<file path="config.mk">
export PLATFORM = ihp-sg13g2
export DESIGN_NAME = ifetch_queue_flat
export DESIGN_NICKNAME = d
export VERILOG_FILES = /design/src/rtl/ifetch_pkg.sv /design/src/rtl/ifetch_queue_if.sv /design/src/rtl/ifetch_fifo.sv /design/src/rtl/ifetch_queue.sv /design/src/flat_wrapper.sv
export SDC_FILE = /design/constraint.sdc
export NUM_CORES = 1
export LEC_CHECK = 0
export BUFFER_PORTS_ARGS = -buffer_cell sg13g2_buf_2
export CORE_MARGIN = 20
export CORE_UTILIZATION = 50
export CTS_CLUSTER_SIZE = 6
export DETAILED_ROUTE_END_ITERATION = 8
export PLACE_DENSITY = 0.84
export SLEW_MARGIN = 5
export SYNTH_ARGS = -nofsm -noshare
export SYNTH_HDL_FRONTEND = slang
export SYNTH_SLANG_ARGS = --single-unit
</file>
<file path="constraint.sdc">
create_clock -name clk -period 1.67 [get_ports clk]
set_clock_uncertainty 0.1 [all_clocks]
set_input_delay 0.167 -clock clk [delete_from_list [all_inputs] [get_ports clk]]
set_output_delay 0.167 -clock clk [all_outputs]
set_load 0.05 [all_outputs]
</file>
<file path="src/rtl/ifetch_pkg.sv">
// Shared types for the instruction fetch queue.
// Holds the fetch FSM states, default widths and the fetch entry layout.
package ifetch_pkg;

  localparam int ADDR_W_DEF  = 8;
  localparam int INSTR_W_DEF = 16;

  typedef enum logic [1:0] {
    IDLE = 2'd0,
    REQ  = 2'd1,
    WAIT = 2'd2
  } state_e;

  typedef struct packed {
    logic [ADDR_W_DEF-1:0]  pc;
    logic [INSTR_W_DEF-1:0] instr;
  } fetch_entry_t;

endpackage

</file>
<file path="src/rtl/ifetch_queue_if.sv">
// Memory-side and decode-side handshakes of the fetch queue.
// master = fetch unit, slave = memory/decode environment.
interface ifetch_queue_if #(
  parameter int ADDR_W  = ifetch_pkg::ADDR_W_DEF,
  parameter int INSTR_W = ifetch_pkg::INSTR_W_DEF
);

  logic               imem_req_valid;
  logic               imem_req_ready;
  logic [ADDR_W-1:0]  imem_req_addr;
  logic               imem_rsp_valid;
  logic [INSTR_W-1:0] imem_rsp_data;
  logic               id_valid;
  logic               id_ready;
  logic [INSTR_W-1:0] id_instr;
  logic [ADDR_W-1:0]  id_pc;

  modport master (
    output imem_req_valid,
    output imem_req_addr,
    input  imem_req_ready,
    input  imem_rsp_valid,
    input  imem_rsp_data,
    output id_valid,
    output id_instr,
    output id_pc,
    input  id_ready
  );

  modport slave (
    input  imem_req_valid,
    input  imem_req_addr,
    output imem_req_ready,
    output imem_rsp_valid,
    output imem_rsp_data,
    input  id_valid,
    input  id_instr,
    input  id_pc,
    output id_ready
  );

endinterface

</file>
<file path="src/rtl/ifetch_fifo.sv">
// Small register FIFO holding {pc, instr} fetch entries.
// Head entry is read straight from storage flops; clear wins over push/pop.
module ifetch_fifo #(
  parameter int DEPTH = 2,
  parameter int W     = 24
) (
  input  logic                       clk,
  input  logic                       rst,
  input  logic                       clear,
  input  logic                       push,
  input  logic                       pop,
  input  logic [W-1:0]               din,
  output logic [W-1:0]               dout,
  output logic [$clog2(DEPTH):0]     count,
  output logic                       full,
  output logic                       empty
);

  localparam int PW = $clog2(DEPTH);
  localparam int CW = PW + 1;

  logic [W-1:0]  mem_q [DEPTH];
  logic [W-1:0]  mem_d [DEPTH];
  logic [PW-1:0] wr_q, wr_d;
  logic [PW-1:0] rd_q, rd_d;
  logic [CW-1:0] cnt_q, cnt_d;
  logic          push_ok;
  logic          pop_ok;

  assign full  = (cnt_q == CW'(DEPTH));
  assign empty = (cnt_q == '0);
  assign count = cnt_q;
  assign dout  = mem_q[rd_q];

  // Next pointers, count and storage; pointers wrap by width.
  always_comb begin
    mem_d   = mem_q;
    wr_d    = wr_q;
    rd_d    = rd_q;
    cnt_d   = cnt_q;
    push_ok = push & ~full;
    pop_ok  = pop & ~empty;
    if (clear) begin
      wr_d  = '0;
      rd_d  = '0;
      cnt_d = '0;
    end else begin
      if (push_ok) begin
        mem_d[wr_q] = din;
        wr_d        = wr_q + PW'(1);
      end
      if (pop_ok) begin
        rd_d = rd_q + PW'(1);
      end
      cnt_d = cnt_q + CW'(push_ok) - CW'(pop_ok);
    end
  end

  // Storage and pointer registers.
  always_ff @(posedge clk) begin
    if (rst) begin
      mem_q <= '{default: '0};
      wr_q  <= '0;
      rd_q  <= '0;
      cnt_q <= '0;
    end else begin
      mem_q <= mem_d;
      wr_q  <= wr_d;
      rd_q  <= rd_d;
      cnt_q <= cnt_d;
    end
  end

endmodule

</file>
<file path="src/rtl/ifetch_queue.sv">
// Fetch stage: one outstanding imem read, results buffered for decode.
// Optional IFETCH_STALL_CNT_EN adds a saturating decode-starve counter.
module ifetch_queue
  import ifetch_pkg::*;
#(
  parameter int ADDR_W  = ADDR_W_DEF,
  parameter int INSTR_W = INSTR_W_DEF,
  parameter int DEPTH   = 2
) (
  input  logic              clk,
  input  logic              rst,
  input  logic [ADDR_W-1:0] pc_addr,
  output logic              pc_inc,
  input  logic              flush,
  ifetch_queue_if.master    bus
`ifdef IFETCH_STALL_CNT_EN
  ,
  output logic [15:0]       stall_cnt
`endif
);

  localparam int CW  = $clog2(DEPTH) + 1;
  localparam int CW1 = CW + 1;
  localparam int EW  = ADDR_W + INSTR_W;

  state_e            state_q, state_d;
  logic [ADDR_W-1:0] req_addr_q, req_addr_d;
  logic [ADDR_W-1:0] req_pc_q, req_pc_d;
  logic              drop_q, drop_d;
  logic              req_valid_q, req_valid_d;

  logic              accept;
  logic              push;
  logic              pop;
  logic              slot_free;
  logic [CW1-1:0]    cnt_after;
  logic [CW-1:0]     count;
  logic              full;
  logic              empty;
  logic [EW-1:0]     head;

  ifetch_fifo #(
    .DEPTH (DEPTH),
    .W     (EW)
  ) u_fifo (
    .clk   (clk),
    .rst   (rst),
    .clear (flush),
    .push  (push),
    .pop   (pop),
    .din   ({req_pc_q, bus.imem_rsp_data}),
    .dout  (head),
    .count (count),
    .full  (full),
    .empty (empty)
  );

  assign bus.imem_req_valid = req_valid_q & ~flush;
  assign bus.imem_req_addr  = req_addr_q;
  assign bus.id_valid       = ~empty;
  assign bus.id_pc          = head[EW-1:INSTR_W];
  assign bus.id_instr       = head[INSTR_W-1:0];
  assign pc_inc             = accept;

  // Handshake qualifiers; flush masks every transfer in its cycle.
  always_comb begin
    accept    = req_valid_q & ~flush & bus.imem_req_ready;
    pop       = ~empty & bus.id_ready & ~flush;
    push      = (state_q == WAIT) & bus.imem_rsp_valid
              & ~drop_q & ~flush;
    cnt_after = {1'b0, count}
              + CW1'(push)
              - CW1'(pop);
    slot_free = (cnt_after < CW1'(DEPTH));
  end

  // Fetch FSM next state; each entry to REQ samples a fresh PC.
  always_comb begin
    state_d    = state_q;
    req_addr_d = req_addr_q;
    req_pc_d   = req_pc_q;
    drop_d     = drop_q;
    unique case (state_q)
      IDLE: begin
        if (flush || !full) begin
          state_d    = REQ;
          req_addr_d = pc_addr;
        end
      end
      REQ: begin
        if (flush) begin
          req_addr_d = pc_addr;
        end else if (accept) begin
          state_d  = WAIT;
          req_pc_d = req_addr_q;
        end
      end
      WAIT: begin
        if (flush) begin
          // A response landing with the flush is the one to drop.
          if (bus.imem_rsp_valid) begin
            drop_d     = 1'b0;
            state_d    = REQ;
            req_addr_d = pc_addr;
          end else begin
            drop_d = 1'b1;
          end
        end else if (bus.imem_rsp_valid) begin
          drop_d = 1'b0;
          if (drop_q || slot_free) begin
            state_d    = REQ;
            req_addr_d = pc_addr;
          end else begin
            state_d = IDLE;
          end
        end
      end
      default: begin
        state_d = IDLE;
      end
    endcase
    req_valid_d = (state_d == REQ);
  end

  // FSM and request registers.
  always_ff @(posedge clk) begin
    if (rst) begin
      state_q     <= IDLE;
      req_addr_q  <= '0;
      req_pc_q    <= '0;
      drop_q      <= 1'b0;
      req_valid_q <= 1'b0;
    end else begin
      state_q     <= state_d;
      req_addr_q  <= req_addr_d;
      req_pc_q    <= req_pc_d;
      drop_q      <= drop_d;
      req_valid_q <= req_valid_d;
    end
  end

`ifdef IFETCH_STALL_CNT_EN
  logic [15:0] stall_q, stall_d;

  assign stall_cnt = stall_q;

  // Count cycles decode waits on an empty queue; saturates.
  always_comb begin
    stall_d = stall_q;
    if (bus.id_ready && empty && stall_q != 16'hFFFF) begin
      stall_d = stall_q + 16'd1;
    end
  end

  // Stall counter register; flush leaves it alone.
  always_ff @(posedge clk) begin
    if (rst) begin
      stall_q <= '0;
    end else begin
      stall_q <= stall_d;
    end
  end
`endif

endmodule

</file>
<file path="src/flat_wrapper.sv">
// flat-port wrapper written by rule: the top's interface ports become plain ports
module ifetch_queue_flat import ifetch_pkg::*;
#(
  parameter int ADDR_W  = ADDR_W_DEF,
  parameter int INSTR_W = INSTR_W_DEF,
  parameter int DEPTH   = 2
)
  (clk, rst, pc_addr, pc_inc, flush, bus_imem_req_valid, bus_imem_req_addr, bus_imem_req_ready, bus_imem_rsp_valid, bus_imem_rsp_data, bus_id_valid, bus_id_instr, bus_id_pc, bus_id_ready);
  ifetch_queue_if #(.ADDR_W(ADDR_W), .INSTR_W(INSTR_W)) bus_i ();
  input  logic clk;
  input  logic rst;
  input  logic [ADDR_W-1:0] pc_addr;
  output logic pc_inc;
  input  logic flush;
  output wire logic [$bits(bus_i.imem_req_valid)-1:0] bus_imem_req_valid;
  output wire logic [$bits(bus_i.imem_req_addr)-1:0] bus_imem_req_addr;
  input wire logic [$bits(bus_i.imem_req_ready)-1:0] bus_imem_req_ready;
  input wire logic [$bits(bus_i.imem_rsp_valid)-1:0] bus_imem_rsp_valid;
  input wire logic [$bits(bus_i.imem_rsp_data)-1:0] bus_imem_rsp_data;
  output wire logic [$bits(bus_i.id_valid)-1:0] bus_id_valid;
  output wire logic [$bits(bus_i.id_instr)-1:0] bus_id_instr;
  output wire logic [$bits(bus_i.id_pc)-1:0] bus_id_pc;
  input wire logic [$bits(bus_i.id_ready)-1:0] bus_id_ready;
  assign bus_imem_req_valid = bus_i.imem_req_valid;
  assign bus_imem_req_addr = bus_i.imem_req_addr;
  assign bus_i.imem_req_ready = bus_imem_req_ready;
  assign bus_i.imem_rsp_valid = bus_imem_rsp_valid;
  assign bus_i.imem_rsp_data = bus_imem_rsp_data;
  assign bus_id_valid = bus_i.id_valid;
  assign bus_id_instr = bus_i.id_instr;
  assign bus_id_pc = bus_i.id_pc;
  assign bus_i.id_ready = bus_id_ready;
  ifetch_queue #(.ADDR_W(ADDR_W), .INSTR_W(INSTR_W), .DEPTH(DEPTH)) u_core (.clk(clk), .rst(rst), .pc_addr(pc_addr), .pc_inc(pc_inc), .flush(flush), .bus(bus_i));
endmodule
</file>
==> results <==
- After synthesis, the cell types taking the most area are dfrbpq_1 52%, mux2_1 9.0%, a21oi_2 8.9%.
- The internal power of the cells totals 0.00316 W.
- The antenna diode count is 0.
- The max capacitance violation total is 0.
- The proportion of layout cells with a drive suffix above 1 is 30.1%.
- For the worst setup path, the data required time is 1.40 ns.
- In this run the tightest slew margin relative to its limit is 89.2%.
- Averaged over all synthesized cells, the footprint is roughly 18 um^2.
- The area used by multi-input combinational logic is 2910 um^2.
- The max-fanout violation count came to 1.
- The maximum resistive drop on vdd is 6.98 mV.
- The largest buffer count on any clock path is 2.
- The sum of Metal4 wire segment lengths after detailed routing is 102 um.
- The via count of the routed design is 2,916.
- The largest single stage delay on the critical path is roughly 0.29 ns.
- The endpoint kind of the worst setup timing path is an output port.
- The final cycle utilization of the critical path is 92.6%.
- The area growth from synthesis to layout is 29.9%.
- In this run the horizontal extent of the chip is about 160 um.
- The combinational cell fraction of total power is 5.9%.
- The initial core utilization is 52.9%.
- The terminating pin of the worst hold path is u_core.state_q[0].
- Counting every sink on the clock net gives 71.
- The worst flop-to-flop path endpoint is u_core.u_fifo.mem_q[30].
- The die is 156 um tall.
- The cell count after synthesis came out at 368.
- Walking the worst path, the cells encountered are buf_1, mux2_1, buf_2.
- After synthesis, the netlist uses 25 different library cells.
- After detailed routing, the average wire length per cell comes to 22.2 um.
- The worst hold path was traced through 4 stages.
- The clock network burns 32.0% of the power.
- For this block, the routed nets add up to 12,600 um of wire.
- The number of flip-flops and latches in the synthesized netlist is just over 70.
- With fillers left out, the area of the finished cells amounts to 8690 um^2.
- The number of endpoints with negative hold slack in the final report was 0.
- The final reports fail on max-fanout violations.
- The path type of the worst min-delay path is input pin to register.
- For this run, the number of Yosys warnings is 1.
- The flip-flop cell with the highest count after synthesis is dfrbpq_1.
- The power per cell area is 434 nW/um^2.
- Of all nets on the critical path, the largest fanout is 8.
- Net switching is between 10% and 20% of the power.
- Data on the critical path arrives at its endpoint at about 1.3 ns.
- The sequential share of the synthesized area is ~52%.
- The final weighted congestion in routability-driven placement is roughly 0.53.
- The critical path start-end classification is register to output port.
- In this run the register-to-register setup slack is 0.19 ns.
- In the synthesized netlist, the cells that appear most often are 71 x dfrbpq_1, 71 x nand2_1, 41 x a21oi_2, 40 x nand2_2, 33 x mux2_1.
- The worst hold path begins at bus_imem_rsp_valid.
- The clock insertion delay at the later pin of the skew report is 0.34 ns.
- The startpoint identified for the worst register-to-register timing path is u_core.state_q[1].
- Setup repair after global routing left no endpoint under its margin.
- The final-layout fill cell count is 587.
- The footprint of the flip-flops and latches is between 3000 and 4000 um^2.
- In the final routing, the length of wire on Metal2 measures 7400 um.
- The run finished, with violations left.
- The actual transition at the worst max-transition pin is 0.271 ns.
- The final cell utilization of the core is 68.8%.
- The number of pins with negative max-slew slack in the final report is 0.
- Entering global routing, the biggest net connects 17 pins.
- The post-route minimum period is about 1.5 ns.
- The cell at the root of the clock tree is buf_4.
- The number of clock buffers inserted by TritonCTS is 17.
- The number of top-level pins is 65.
- The number of nets in the layout is just under 600.
- Tap insertion was completed with 0 tapcells.
- The post-synthesis compound-gate area fraction is between 10% and 20%.
- The count of buffers added on input and output ports is 64.
- The sequential power share is 62.1%.
- The via count of the first global-routing pass is 3,099.
- Clock-pin slew was measured on the worst setup and hold paths at 0.03 ns.
- The combined area of all synthesized cells is 6690 um^2.
- The critical path launch point type is a register.
- The length of routed Metal3 wiring is 5110 um.
- The initial antenna violation count came to 0.
- The reported net switching power is 0.000604 W.
- The reported leakage power is 302 nW.
- Measured against the total synthesized area, the mux share comes to 8.96%.
- In this run the core area contains 29 standard-cell rows.
- The post-route antenna net violation count is 0.
- The remaining global-route overflow is 0.
- The top-area cell type share of the netlist area is between 50 and 60%.
- The placed instances occupy a cell area of 7750 um^2.
- The post-DP HPWL is 9660 um.
- The post-synthesis cell type with the largest combined area is dfrbpq_1.
- The clock tree from TritonCTS is done.
- The cell with the largest stage delay on the worst path is dfrbpq_1.
- The ratio of routed vias to standard cells is 5.13.
- The dominant combinational cell family by area after synthesis is simple AND/OR/NAND/NOR gates.
- Summing the areas of all and, or, nand and nor instances in the mapped netlist gives between 20 and 25% of the synthesized area.
- Of the total synthesized cell area, the portion taken by XOR and XNOR cells is 0.217%.
- Setup violations remaining at the end of the flow were counted as 0.
- The die footprint is 24,200 um^2.
- CTS built an H-tree with a depth of 4.
- The accumulated negative setup slack is 0 ns.
- The total track usage is slightly above 7%.
- Derived from the worst setup path, the maximum achievable clock frequency is between 0.6 and 0.7 GHz.
- The core area is roughly 13,000 um^2.
- The first global-routing pass estimated between 15,000 and 20,000 um of wire.
- For this run, design rule violations remaining after detail routing come to 0.
- The first-pass detailed-route iteration total is 4.
- The count of cells along the worst register-to-register path is 7.
- The detailed router finished its first iteration with 131 violations.
[cell type report]
type                       instances  area share [%]
multi-input combinational        268            33.5
sequential                        71            40.0
inverter                           6           0.376
clock inverter                     9           0.564
tie                               71            5.93
clock buffer                      17            4.51
timing repair buffer             126            15.1
[how the worst max path moves through the flow]
stage                             from                       to  slack [ns]  cells past startpoint
floorplan            u_core.state_q[0]       u_core.req_pc_q[7]        0.15                      5
global placement     u_core.state_q[1]  u_core.u_fifo.mem_q[20]        0.12                      6
detailed placement   u_core.state_q[1]  u_core.u_fifo.mem_q[20]      -0.003                      6
CTS                  u_core.state_q[1]  u_core.u_fifo.mem_q[39]       0.008                      6
global route        u_core.u_fifo.rd_q          bus_id_instr[7]        0.03                      3
finish              u_core.u_fifo.rd_q          bus_id_instr[7]        0.12                      3
[stage by stage]
step	setup slack [ns]	hold WS, ns	power, W	instances
floorplan	0.151	0.166	0.00247	438
global placement	0.116	0.186	0.00253	512
detailed placement	-0.00289	0.190	0.00254	512
CTS	0.00793	0.0321	0.00378	567
global route	0.0300	0.0308	0.00387	568
finish	0.124	0.0329	0.00377	568
[logic make-up after synthesis]
| logic type | count (synthesis) |
|---|---|
| AO/OA/AOI/OAI | 79 |
| other | 1 |
| multiplexers | 33 |
| flip-flops | 71 |
| AND/OR/NAND/NOR | 155 |
| buffers and inverters | 28 |
| XOR/XNOR | 1 |
[per-layer routing]
metal / GRT usage (%) / part of all wire [%]
Metal3: 10.3 / 41
Metal2: 19.4 / 59
Metal5: 0 / 0
Metal4: 0 / 0.81
[worst max-delay path: cells and delay by family, from the launching register on]
| kind | cells | cell delay (ns) |
|---|---|---|
| buf+inv | 2 | 0.42 |
| flops | 1 | 0.29 |
| mux | 1 | 0.23 |
[placed cells by master (no fill, tap or decap)]
| cell | n |
|---|---|
| buf_2 | 68 |
| buf_8 | 16 |
| nand2_1 | 71 |
| nand2_2 | 40 |
| a221oi_1 | 1 |
| buf_4 | 2 |
| nand2b_1 | 4 |
| buf_1 | 28 |
| nand3b_1 | 1 |
| xor2_1 | 1 |
| nor2_1 | 7 |
| nand4_1 | 1 |
| and2_1 | 2 |
| or2_1 | 3 |
| tiehi | 71 |
| dfrbpq_1 | 71 |
| a21oi_2 | 41 |
| nor3_1 | 3 |
| nor2b_1 | 19 |
| mux2_1 | 33 |
| inv_1 | 15 |
| dlygate4sd3_1 | 29 |
| nor2b_2 | 1 |
| o21ai_1 | 13 |
| a21oi_1 | 24 |
| nor2_2 | 3 |
[timing repair]
action,CTS,global route
resized for setup,1,0
setup buffers,0,1
pin swaps,0,1
hold buffers,29,0
setup endpoints to repair,5,45
endpoints found under the hold margin,44,0
[sequential cells by signal (all words and copies together), names as in the netlist]
name                      count
u_core.u_fifo.count           2
u_core.u_fifo.mem_q          48
u_core.drop_q                 1
u_core.u_fifo.rd_q            1
u_core.bus.imem_req_addr      8
u_core.u_fifo.wr_q            1
u_core.req_pc_q               8
u_core.state_q                2
[power groups by stage]
stage                     Sequential (W)  Combinational, W  Clock, W
after floorplan                  0.00238         0.0000912         0
after global placement           0.00236          0.000173         0
after detailed placement         0.00236          0.000177         0
after CTS                        0.00234          0.000218   0.00122
after global routing             0.00234          0.000240   0.00129
final                            0.00234          0.000222   0.00121
No activity file was read; power rests on OpenSTA's default activity.
